$ cat src/rtl/adc_sequencer.sv
// adc_sequencer: shares the MAX10 built-in ADC between the transceiver audio/mic path and the
//   CPU-read auxiliary channels, keeping exactly one single-conversion command outstanding.
// Latency: audio_out/audio_stb_out and aux_out/aux_stb_out update 1 clk after response_valid_in.
// Backpressure: the command holds stable in ISSUE until command_ready_in. Audio has no backpressure.
//   Aux results are held until aux_ack_in. A newer aux result that arrives while one is still
//   unacknowledged is dropped and counted in overflow_count_out.
//
// Ports:
//   clk, rst_n                        ADC clock, asynchronous active-low reset
//   enable_in                         run sequencing; on deassertion the in-flight conversion finishes
//   audio_channel_in, aux_mask_in     slot configuration, sampled only when a command is set up
//   command_*                         single-beat Avalon-ST command to the ADC IP
//   response_*                        Avalon-ST response from the ADC IP
//   audio_out, audio_stb_out          latest audio sample plus a one-cycle strobe
//   aux_out, aux_stb_out, aux_ack_in  CPU holding register {11'b0, ch[4:0], 4'b0, data[11:0]}
//   overflow_count_out                aux results dropped (saturating)
//   error_count_out                   unexpected, mismatched or timed-out responses (saturating)
//
// Optional: define ADC_SEQ_TIMEOUT_EN to add a response watchdog of TIMEOUT_CYCLES clk cycles.
// The TIMEOUT_CYCLES parameter only exists in that build.

module adc_sequencer #(
  parameter int AUDIO_RATIO    = 1,
  parameter int AUX_CHANNELS   = 8,
  parameter int AUX_BASE       = 1
`ifdef ADC_SEQ_TIMEOUT_EN
  ,
  parameter int TIMEOUT_CYCLES = 255
`endif
) (
  input  logic                    clk,
  input  logic                    rst_n,
  input  logic                    enable_in,
  input  logic [4:0]              audio_channel_in,
  input  logic [AUX_CHANNELS-1:0] aux_mask_in,
  output logic                    command_valid_out,
  output logic [4:0]              command_channel_out,
  output logic                    command_startofpacket_out,
  output logic                    command_endofpacket_out,
  input  logic                    command_ready_in,
  input  logic                    response_valid_in,
  input  logic [4:0]              response_channel_in,
  input  logic [11:0]             response_data_in,
  output logic [11:0]             audio_out,
  output logic                    audio_stb_out,
  output logic [31:0]             aux_out,
  output logic                    aux_stb_out,
  input  logic                    aux_ack_in,
  output logic [7:0]              overflow_count_out,
  output logic [7:0]              error_count_out
);

  localparam int PTR_W = (AUX_CHANNELS > 1) ? $clog2(AUX_CHANNELS) : 1;

  typedef enum logic [1:0] {
    IDLE      = 2'd0,
    ISSUE     = 2'd1,
    WAIT_RESP = 2'd2
  } state_t;

  state_t           state;
  state_t           state_nxt;

  logic [3:0]       slot_cnt;     // audio conversions since the last aux conversion
  logic [PTR_W-1:0] rr_ptr;       // aux mask index where the next search starts
  logic [4:0]       cmd_chan;     // channel of the command in flight
  logic             cmd_aux;      // command in flight belongs to the aux requester

  logic             load_slot;
  logic             aux_found;
  logic [PTR_W-1:0] aux_idx;
  logic [PTR_W-1:0] ptr_nxt;
  logic [4:0]       aux_chan;
  logic             pick_aux;

  logic             resp_match;
  logic             route_audio;
  logic             route_aux;
  logic             err_inc;
  logic             timeout;

  // ------------------------------------------------------------------
  // Response watchdog
  // ------------------------------------------------------------------
`ifdef ADC_SEQ_TIMEOUT_EN
  localparam int WD_W = (TIMEOUT_CYCLES > 1) ? $clog2(TIMEOUT_CYCLES + 1) : 1;

  logic [WD_W-1:0] wd_cnt;

  // wd_cnt is 0 in the first WAIT_RESP cycle, so the timeout fires in the
  // TIMEOUT_CYCLES-th silent cycle.
  assign timeout = (state == WAIT_RESP) && !response_valid_in &&
                   (wd_cnt == WD_W'(TIMEOUT_CYCLES - 1));

  always_ff @(posedge clk or negedge rst_n) begin
    if (!rst_n) begin
      wd_cnt <= '0;
    end else if (state != WAIT_RESP) begin
      wd_cnt <= '0;
    end else begin
      wd_cnt <= wd_cnt + WD_W'(1);
    end
  end
`else
  assign timeout = 1'b0;
`endif

  // ------------------------------------------------------------------
  // Aux round-robin search: first enabled channel at or after rr_ptr
  // ------------------------------------------------------------------
  always_comb begin
    int               idx;
    logic [PTR_W-1:0] idx_w;
    aux_found = 1'b0;
    aux_idx   = '0;
    idx       = 0;
    idx_w     = '0;
    for (int k = 0; k < AUX_CHANNELS; k++) begin
      idx   = (int'(rr_ptr) + k) % AUX_CHANNELS;
      idx_w = PTR_W'(idx);
      if (!aux_found && aux_mask_in[idx_w]) begin
        aux_found = 1'b1;
        aux_idx   = idx_w;
      end
    end
  end

  assign ptr_nxt  = (int'(aux_idx) == AUX_CHANNELS - 1) ? '0 : aux_idx + PTR_W'(1);
  assign aux_chan = 5'(AUX_BASE + int'(aux_idx));
  // aux_found is low exactly when the mask is empty, which forces an audio slot.
  assign pick_aux = (int'(slot_cnt) >= AUDIO_RATIO) && aux_found;

  // ------------------------------------------------------------------
  // Response classification
  // ------------------------------------------------------------------
  assign resp_match  = (state == WAIT_RESP) && (response_channel_in == cmd_chan);
  assign route_audio = response_valid_in && resp_match && !cmd_aux;
  assign route_aux   = response_valid_in && resp_match && cmd_aux;
  // Anything outside WAIT_RESP, or on the wrong channel, is stray (late responses included).
  assign err_inc     = (response_valid_in && !resp_match) || timeout;

  // ------------------------------------------------------------------
  // FSM: next state and command outputs
  // ------------------------------------------------------------------
  always_comb begin
    state_nxt                 = state;
    command_valid_out         = 1'b0;
    command_startofpacket_out = 1'b0;
    command_endofpacket_out   = 1'b0;
    case (state)
      IDLE: begin
        if (enable_in) begin
          state_nxt = ISSUE;
        end
      end
      ISSUE: begin
        // Single-beat packet: SOP and EOP ride with valid.
        command_valid_out         = 1'b1;
        command_startofpacket_out = 1'b1;
        command_endofpacket_out   = 1'b1;
        if (command_ready_in) begin
          state_nxt = WAIT_RESP;
        end
      end
      WAIT_RESP: begin
        if (response_valid_in || timeout) begin
          state_nxt = enable_in ? ISSUE : IDLE;
        end
      end
      default: begin
        state_nxt = IDLE;
      end
    endcase
  end

  assign command_channel_out = cmd_chan;

  // The slot is chosen on the edge that enters ISSUE; the channel then holds
  // stable for as long as the ADC stalls the command.
  assign load_slot = (state_nxt == ISSUE) && (state != ISSUE);

  always_ff @(posedge clk or negedge rst_n) begin
    if (!rst_n) begin
      state    <= IDLE;
      slot_cnt <= '0;
      rr_ptr   <= '0;
      cmd_chan <= '0;
      cmd_aux  <= 1'b0;
    end else begin
      state <= state_nxt;
      if (load_slot) begin
        if (pick_aux) begin
          cmd_chan <= aux_chan;
          cmd_aux  <= 1'b1;
          rr_ptr   <= ptr_nxt;
          slot_cnt <= '0;
        end else begin
          cmd_chan <= audio_channel_in;
          cmd_aux  <= 1'b0;
          // Counting past AUDIO_RATIO changes nothing, so stop there instead of wrapping.
          if (int'(slot_cnt) < AUDIO_RATIO) begin
            slot_cnt <= slot_cnt + 4'd1;
          end
        end
      end
    end
  end

  // ------------------------------------------------------------------
  // Result registers and counters
  // ------------------------------------------------------------------
  always_ff @(posedge clk or negedge rst_n) begin
    if (!rst_n) begin
      audio_out          <= '0;
      audio_stb_out      <= 1'b0;
      aux_out            <= '0;
      aux_stb_out        <= 1'b0;
      overflow_count_out <= '0;
      error_count_out    <= '0;
    end else begin
      audio_stb_out <= route_audio;
      if (route_audio) begin
        audio_out <= response_data_in;
      end

      // An ack in the same cycle frees the register for the incoming result.
      if (route_aux && (!aux_stb_out || aux_ack_in)) begin
        aux_out     <= {11'b0, response_channel_in, 4'b0, response_data_in};
        aux_stb_out <= 1'b1;
      end else begin
        if (route_aux && (overflow_count_out != 8'hFF)) begin
          overflow_count_out <= overflow_count_out + 8'd1;
        end
        if (aux_ack_in) begin
          aux_stb_out <= 1'b0;
        end
      end

      if (err_inc && (error_count_out != 8'hFF)) begin
        error_count_out <= error_count_out + 8'd1;
      end
    end
  end

endmodule

$ cat config.mk
export PLATFORM = asap7
export DESIGN_NAME = adc_sequencer
export DESIGN_NICKNAME = d
export VERILOG_FILES = /design/src/rtl/adc_sequencer.sv
export SDC_FILE = /design/constraint.sdc
export NUM_CORES = 1
export LEC_CHECK = 0
export ABC_AREA = 1
export ABC_CLOCK_PERIOD_IN_PS = 400
export BUFFER_PORTS_ARGS = -buffer_cell BUFx2_ASAP7_75t_R
export CAP_MARGIN = 20
export CORE_MARGIN = 2
export CORE_UTILIZATION = 55
export CORNER = BC
export CTS_BUF_LIST = BUFx16f_ASAP7_75t_R
export CTS_CLUSTER_DIAMETER = 10
export DETAILED_ROUTE_END_ITERATION = 16
export GPL_ROUTABILITY_DRIVEN = 0
export MAX_ROUTING_LAYER = M5
export PLACE_DENSITY = 0.91
export SLEW_MARGIN = 40
export SYNTH_ARGS = -nofsm -noshare
export SYNTH_HDL_FRONTEND = slang
export SYNTH_SLANG_ARGS = --single-unit
$ cat constraint.sdc
# times in ps, capacitances in fF
create_clock -name clk -period 400 [get_ports clk]
set_clock_uncertainty 5 [all_clocks]
set_input_delay 80 -clock clk [delete_from_list [all_inputs] [get_ports clk]]
set_output_delay 80 -clock clk [all_outputs]
set_load 1 [all_outputs]
==> results of run 1 <==
==> area by class of cell <==
class | instances | area, um^2 | share of cell area (%)
well taps | 76 | 2.22 | 2.96
repair buffers | 95 | 7.01 | 9.35
inverters | 90 | 4.10 | 5.46
tie cells | 77 | 3.37 | 4.49
multi-input cells | 298 | 31.4 | 41.9
clock inverters | 7 | 0.510 | 0.681
clock buffers | 9 | 2.89 | 3.85
flip-flops and latches | 62 | 23.5 | 31.3
==> Yosys cell counts, types with 3 or more instances <==
library cell	number	area, um^2
AO21x1_ASAP7_75t_R	42	3.67
BUFx6f_ASAP7_75t_R	3	0.437
INVx1_ASAP7_75t_R	84	3.67
AOI21x1_ASAP7_75t_R	21	2.45
DFFASRHQNx1_ASAP7_75t_R	62	23.5
NOR2x1_ASAP7_75t_R	80	7.00
AND2x2_ASAP7_75t_R	16	1.40
OA21x2_ASAP7_75t_R	9	0.919
XOR2x2_ASAP7_75t_R	13	2.08
NAND3x1_ASAP7_75t_R	9	1.44
NAND2x1_ASAP7_75t_R	41	3.59
NOR2x2_ASAP7_75t_R	3	0.437
OAI21x1_ASAP7_75t_R	25	2.92
INVx2_ASAP7_75t_R	3	0.175
BUFx2_ASAP7_75t_R	23	1.68
AOI22x1_ASAP7_75t_R	5	0.729
AND3x1_ASAP7_75t_R	8	0.700
NAND2x2_ASAP7_75t_R	6	0.875
==> where the power goes <==
| part | internal, mW | switching [mW] |
|---|---|---|
| logic | 0.416 | 0.676 |
| clock network | 0.211 | 0.115 |
| registers | 0.310 | 0.0579 |
==> flip-flops by register name, summed over array words and instances, names as in the netlist <==
name and cells:
audio_stb_out 1, aux_out 17, rr_ptr 3, slot_cnt 4, audio_out 12, cmd_aux 1
state 2, aux_stb_out 1, overflow_count_out 8, error_count_out 8, command_channel_out 5
==> routing by layer <==
layer / global-route usage (%) / up-vias
M5: 2.94 / 0
M3: 15.0 / 283
M7: - / -
M4: 2.84 / 64
M2: 16.3 / 2286
M1: - / 1698
M6: - / 0
==> path summary, 6_finish.rpt <==
path / startpoint / endpoint / slack (ps) / cells after the start
worst max-delay path: rr_ptr[0] / command_channel_out[0] / 56 / 16
max in group asynchronous: rst_n / rr_ptr[1] / 295 / 1
worst min-delay path: slot_cnt[0] / slot_cnt[0] / 34 / 1
min in group asynchronous: rst_n / audio_out[11] / 58 / 1
worst max register to register: rr_ptr[0] / command_channel_out[0] / 56 / 16
worst min register to register: slot_cnt[0] / slot_cnt[0] / 34 / 1
==> kinds of logic after synthesis <==
group | synth area share [%]
AOI/OAI and AO/OA | 18.8
xor gates and xnor gates | 3.88
buffers and inverters | 11.4
DFF | 37.9
other | 0.141
and+or+nand+nor | 28.0
==> metrics by stage <==
stage	area (um^2)	hold slack [ps]	cells	power, mW
3_3_place_gp	71.6	32.4	698	1.44
2_1_floorplan	65.3	30.6	558	1.34
3_5_place_dp	71.6	33.5	698	1.46
6_report	75.0	34.1	714	1.79
4_1_cts	75.0	33.6	714	1.79
5_1_grt	75.0	35.2	714	1.85
==> worst max-delay path, stage by stage (launching register included) <==
cell and delay (ps):
DFFASRHQNx1_ASAP7_75t_R 59, BUFx3_ASAP7_75t_R 38, NOR2x1_ASAP7_75t_R 23, NOR2x1_ASAP7_75t_R 12, NAND2x1_ASAP7_75t_R 8, AOI21x1_ASAP7_75t_R 13
NOR2x2_ASAP7_75t_R 16, NAND3x2_ASAP7_75t_R 16, NOR3x2_ASAP7_75t_R 19, NAND2x2_ASAP7_75t_R 13, NOR2x2_ASAP7_75t_R 15, NAND2x2_ASAP7_75t_R 14
NAND2x2_ASAP7_75t_R 9, NOR2x2_ASAP7_75t_R 18, INVx4_ASAP7_75t_R 10, OR2x6_ASAP7_75t_R 21, NAND3x2_ASAP7_75t_R 8
==> metrics.txt, run 1 <==
# TYPE chip_impl_metric gauge
chip_impl_metric{name="final_min_period",unit="ps"} 344
chip_impl_metric{name="postCtsHoldBufs",unit=""} 0
chip_impl_info{name="most-common-layout-cells",value="BUFx2_ASAP7_75t_R (89), INVx1_ASAP7_75t_R (84), NOR2x1_ASAP7_75t_R (80), DFFASRHQNx1_ASAP7_75t_R (62), TIEHIx1_ASAP7_75t_R (62)"} 1
chip_impl_info{name="cts_tree",value="done"} 1
chip_impl_info{name="setup.worst_path.class",value="reg2reg"} 1
chip_impl_metric{name="netlist_instances",unit=""} 483
chip_impl_metric{name="synth.ff_latch_count",unit=""} 62
chip_impl_metric{name="number_of_pins_with_negative_max_slew_slack_in_the_final_report",unit=""} 0
chip_impl_info{name="synth_ff_type",value="DFFASRHQNx1_ASAP7_75t_R"} 1
chip_impl_metric{name="timing.final.setup_violations",unit=""} 0
chip_impl_metric{name="synth.avg_cell_area",unit="um^2"} 0.128
chip_impl_metric{name="design.portCount",unit=""} 106
chip_impl_metric{name="die_height",unit="um"} 14.6
chip_impl_metric{name="first_global_vias",unit=""} 4175
chip_impl_metric{name="vias",unit=""} 4331
chip_impl_metric{name="fin_ws",unit="ps"} 55.9
chip_impl_metric{name="mapped_cell_area",unit="um^2"} 62.0
chip_impl_metric{name="drtIter0Drc",unit=""} 93
chip_impl_metric{name="n_antenna_cell",unit=""} 0
chip_impl_metric{name="core_area",unit="um^2"} 108
chip_impl_info{name="layout.cells.most_common",value="BUFx2_ASAP7_75t_R"} 1
chip_impl_info{name="outcome",value="finished clean"} 1
chip_impl_metric{name="synth_cell_types",unit=""} 39
chip_impl_metric{name="timing_worst_slew_pin_value",unit="ps"} 151
chip_impl_metric{name="route.m4.wl",unit="um"} 171
chip_impl_metric{name="routed_via_density",unit=""} 6.07
chip_impl_metric{name="ys_seq_area_share",unit="%"} 37.9
chip_impl_metric{name="totalNegativeSetupSlack",unit="ps"} 0
chip_impl_metric{name="drc",unit=""} 0
chip_impl_metric{name="dr_wl_m3",unit="um"} 625
chip_impl_metric{name="cap_viol_max_count",unit=""} 0
chip_impl_metric{name="clock-sinks",unit=""} 62
chip_impl_metric{name="hold_violations",unit=""} 0
chip_impl_metric{name="pre_cts_ws",unit="ps"} 63.2
chip_impl_metric{name="number_of_synthesis_warnings",unit=""} 1
chip_impl_metric{name="post_route_cells_drive_above_1_share",unit="%"} 27.6
chip_impl_metric{name="post_cts_resized",unit=""} 0
chip_impl_metric{name="max_freq",unit="MHz"} 2910
chip_impl_metric{name="firstDrtPassIters",unit=""} 3
chip_impl_metric{name="cts.clk_slew.worst_paths",unit="ps"} 8
chip_impl_metric{name="p_leak",unit="nW"} 41.8
chip_impl_metric{name="fin_util",unit="%"} 69.4
chip_impl_info{name="end_kind",value="flop"} 1
chip_impl_metric{name="cts_inserted_buffers",unit=""} 9
chip_impl_metric{name="cts-htree-levels",unit=""} 3
chip_impl_metric{name="grt_pass1_wl",unit="um"} 2110
chip_impl_metric{name="clock_latency",unit="ps"} 38
chip_impl_metric{name="postRouteWirelength",unit="um"} 1320
chip_impl_metric{name="grt_max_degree",unit=""} 63
chip_impl_metric{name="cts_setup_buffers",unit=""} 0
chip_impl_metric{name="floorplan.initialDensity",unit="%"} 57.4
chip_impl_metric{name="die_width",unit="um"} 14.6
chip_impl_info{name="cts_root_buf",value="BUFx16f_ASAP7_75t_R"} 1
chip_impl_metric{name="vdd_drop_max",unit="uV"} 8850
chip_impl_metric{name="cts_buffer_depth",unit=""} 2
chip_impl_metric{name="m2_length",unit="um"} 450
chip_impl_metric{name="synthArstFlopShare",unit="%"} 100
chip_impl_metric{name="fillers",unit=""} 526
chip_impl_metric{name="post_detailed_route_wirelength_per_cell",unit="um"} 1.85
chip_impl_metric{name="fin_nets",unit=""} 669
chip_impl_metric{name="powerDensity",unit="nW/um^2"} 23800
chip_impl_metric{name="cp_max_fo",unit=""} 22
chip_impl_metric{name="layout_worst_path_cycle_share",unit="%"} 86.0
chip_impl_metric{name="buffer_ports.inserted",unit=""} 90
chip_impl_info{name="dr.max_layer_used",value="M5"} 1
chip_impl_metric{name="dp.final_hpwl",unit="um"} 1090
chip_impl_metric{name="required_time_reported_for_the_critical_path_endpoint",unit="ps"} 416
chip_impl_metric{name="timing.slew.headroom",unit="%"} 52.9
chip_impl_metric{name="floorplan.rows",unit=""} 38
chip_impl_info{name="min-delay-path-class",value="reg2reg"} 1
chip_impl_metric{name="die-area",unit="um^2"} 214
chip_impl_info{name="cp-start-kind",value="flop"} 1
chip_impl_info{name="rsz_0062_raised_after_global_routing",value="no"} 1
chip_impl_metric{name="grt.total_usage",unit="%"} 9.88
chip_impl_metric{name="area_delta_synth_final",unit="%"} 20.9
chip_impl_metric{name="worstPathArrival",unit="ps"} 360
chip_impl_metric{name="overflow",unit=""} 0
chip_impl_metric{name="drtAntennaViolNets",unit=""} 0
No activity file was read; power rests on OpenSTA's default activity.
==> run 2: changes to the inputs <==
- RECOVER_POWER: not set -> 50
==> run 2 against run 1 <==
- non-clock buffer count stayed put
- final cell count unchanged
- clock power about the same
- flip-flop and latch count stayed put
- utilization barely moved
- first-iteration DRC count did not move
- via count about the same
- critical path type unchanged
==> metrics.txt, run 2 (synthesis gave the netlist of run 1 again) <==
# TYPE chip_impl_metric gauge
chip_impl_info{name="outcome",value="finished clean"} 1
chip_impl_metric{name="fin_hold_ws",unit="ps"} 34.1
chip_impl_info{name="largestRegisters",value="aux_out x17, audio_out x12"} 1
chip_impl_metric{name="post_dp_cell_area",unit="um^2"} 71.6
chip_impl_metric{name="powerDensity",unit="nW/um^2"} 23800
chip_impl_metric{name="die_width",unit="um"} 14.6
chip_impl_info{name="min-delay-path-class",value="reg2reg"} 1
chip_impl_metric{name="drc",unit=""} 0
chip_impl_metric{name="floorplan.initialDensity",unit="%"} 57.4
chip_impl_metric{name="floorplan.rows",unit=""} 38
chip_impl_metric{name="design_area",unit="um^2"} 75.0
chip_impl_metric{name="design.portCount",unit=""} 106
chip_impl_metric{name="timing.final.setup_violations",unit=""} 0
chip_impl_metric{name="fin_nets",unit=""} 669
chip_impl_metric{name="first_global_vias",unit=""} 4175
chip_impl_metric{name="grt_pass1_wl",unit="um"} 2110
chip_impl_metric{name="power.combinational.fraction",unit="%"} 61.2
chip_impl_metric{name="max_freq",unit="MHz"} 2910
chip_impl_metric{name="grt_max_degree",unit=""} 63
chip_impl_metric{name="area_delta_synth_final",unit="%"} 20.8
chip_impl_metric{name="p_leak",unit="nW"} 41.8
chip_impl_metric{name="grt.total_usage",unit="%"} 9.88
chip_impl_info{name="end_kind",value="flop"} 1
chip_impl_metric{name="layout_worst_path_cycle_share",unit="%"} 86.0
chip_impl_metric{name="post_detailed_route_wirelength_per_cell",unit="um"} 1.85
chip_impl_info{name="most-common-layout-cells",value="BUFx2_ASAP7_75t_R (90), INVx1_ASAP7_75t_R (84), NOR2x1_ASAP7_75t_R (80), DFFASRHQNx1_ASAP7_75t_R (62), TIEHIx1_ASAP7_75t_R (62)"} 1
chip_impl_info{name="cts_tree",value="done"} 1
chip_impl_metric{name="share_seq_of_total_power",unit="%"} 20.6
chip_impl_metric{name="die-area",unit="um^2"} 214
chip_impl_metric{name="largest_register_ffs",unit=""} 17
chip_impl_metric{name="core_area",unit="um^2"} 108
chip_impl_info{name="setup.worst_path.class",value="reg2reg"} 1
chip_impl_metric{name="fillers",unit=""} 527
chip_impl_metric{name="switch_share",unit="%"} 47.5
chip_impl_metric{name="n_antenna_cell",unit=""} 0
chip_impl_metric{name="timing_worst_slew_pin_value",unit="ps"} 211
chip_impl_metric{name="number_of_pins_with_negative_max_slew_slack_in_the_final_report",unit=""} 0
chip_impl_metric{name="fin_ws",unit="ps"} 55.9
chip_impl_metric{name="clock-sinks",unit=""} 62
chip_impl_metric{name="cts_inserted_buffers",unit=""} 9
chip_impl_metric{name="cap_viol_max_count",unit=""} 0
chip_impl_info{name="regMostFlops",value="aux_out"} 1
chip_impl_metric{name="vias",unit=""} 4333
chip_impl_metric{name="place.detailed.instances",unit=""} 698
chip_impl_metric{name="cts-htree-levels",unit=""} 3
chip_impl_metric{name="totalNegativeSetupSlack",unit="ps"} 0
chip_impl_metric{name="postCtsHoldBufs",unit=""} 0
chip_impl_metric{name="die_height",unit="um"} 14.6
chip_impl_metric{name="drtAntennaViolNets",unit=""} 0
chip_impl_metric{name="vdd_drop_max",unit="uV"} 8850
chip_impl_metric{name="finalNonFillerCells",unit=""} 714
chip_impl_metric{name="cts.clk_slew.worst_paths",unit="ps"} 8
chip_impl_metric{name="post_route_cells_drive_above_1_share",unit="%"} 27.6
chip_impl_metric{name="design_power_total",unit="mW"} 1.79
chip_impl_metric{name="buffer_ports.inserted",unit=""} 90
chip_impl_metric{name="worstPathArrival",unit="ps"} 360
chip_impl_metric{name="post_cts_resized",unit=""} 0
chip_impl_metric{name="cts_buffer_depth",unit=""} 2
chip_impl_metric{name="overflow",unit=""} 0
chip_impl_metric{name="cts_setup_buffers",unit=""} 0
chip_impl_info{name="rsz_0062_raised_after_global_routing",value="no"} 1
chip_impl_metric{name="required_time_reported_for_the_critical_path_endpoint",unit="ps"} 416
chip_impl_metric{name="fin_util",unit="%"} 69.4
chip_impl_metric{name="cp_max_fo",unit=""} 22
chip_impl_metric{name="power_report.internal_total",unit="mW"} 0.937
chip_impl_metric{name="routed_via_density",unit=""} 6.07
chip_impl_metric{name="p_clk_share",unit="%"} 18.3
chip_impl_metric{name="clock_latency",unit="ps"} 38
chip_impl_metric{name="dp.final_hpwl",unit="um"} 1090
chip_impl_metric{name="timing.slew.headroom",unit="%"} 34.0
chip_impl_metric{name="final_min_period",unit="ps"} 344
chip_impl_metric{name="postRouteWirelength",unit="um"} 1320
chip_impl_info{name="layout.cells.most_common",value="BUFx2_ASAP7_75t_R"} 1
chip_impl_metric{name="drtIter0Drc",unit=""} 93
chip_impl_info{name="cts_root_buf",value="BUFx16f_ASAP7_75t_R"} 1
chip_impl_metric{name="hold_violations",unit=""} 0
chip_impl_metric{name="net-switching-power",unit="mW"} 0.849
chip_impl_info{name="cp-start-kind",value="flop"} 1
chip_impl_metric{name="firstDrtPassIters",unit=""} 3
chip_impl_metric{name="pre_cts_ws",unit="ps"} 63.2
## run 2: final cells by class
cell class	count	area (um^2)	area share, %
well taps	76	2.22	2.96
clock buffers	9	2.89	3.85
inverters	90	4.10	5.46
clock inverters	7	0.510	0.681
tie cells	77	3.37	4.49
repair buffers	95	7.00	9.33
flip-flops and latches	62	23.5	31.3
multi-input cells	298	31.4	41.9
## run 2: final timing paths
kind	from	end	slack [ps]	cells past startpoint
max in group asynchronous	rst_n	rr_ptr[1]	269	1
max	rr_ptr[0]	command_channel_out[0]	56	16
max reg2reg	rr_ptr[0]	command_channel_out[0]	56	16
min in group asynchronous	rst_n	audio_out[11]	77	1
min	slot_cnt[0]	slot_cnt[0]	34	1
min reg2reg	slot_cnt[0]	slot_cnt[0]	34	1
## run 2: power groups by stage
stage               clock network (mW)  registers [mW]  logic (mW)
finish                           0.326           0.368        1.09
detailed placement                   0           0.371        1.09
global placement                     0           0.369        1.08
CTS                              0.328           0.368        1.10
global route                     0.336           0.372        1.15
floorplan                            0           0.355       0.982
## run 2: critical path, stage by stage, from the launching register on
cell                     delay [ps]
DFFASRHQNx1_ASAP7_75t_R          59
BUFx3_ASAP7_75t_R                38
NOR2x1_ASAP7_75t_R               23
NOR2x1_ASAP7_75t_R               12
NAND2x1_ASAP7_75t_R               8
AOI21x1_ASAP7_75t_R              13
NOR2x2_ASAP7_75t_R               16
NAND3x2_ASAP7_75t_R              16
NOR3x2_ASAP7_75t_R               19
NAND2x2_ASAP7_75t_R              13
NOR2x2_ASAP7_75t_R               15
NAND2x2_ASAP7_75t_R              14
NAND2x2_ASAP7_75t_R               9
NOR2x2_ASAP7_75t_R               18
INVx4_ASAP7_75t_R                10
OR2x6_ASAP7_75t_R                21
NAND3x2_ASAP7_75t_R               8
## run 2: per-layer routing
metal	global-route usage, %	wire length [um]
M6	-	0
M5	2.94	74
M4	2.84	171
M3	15.0	625
M7	-	0
M2	16.3	450
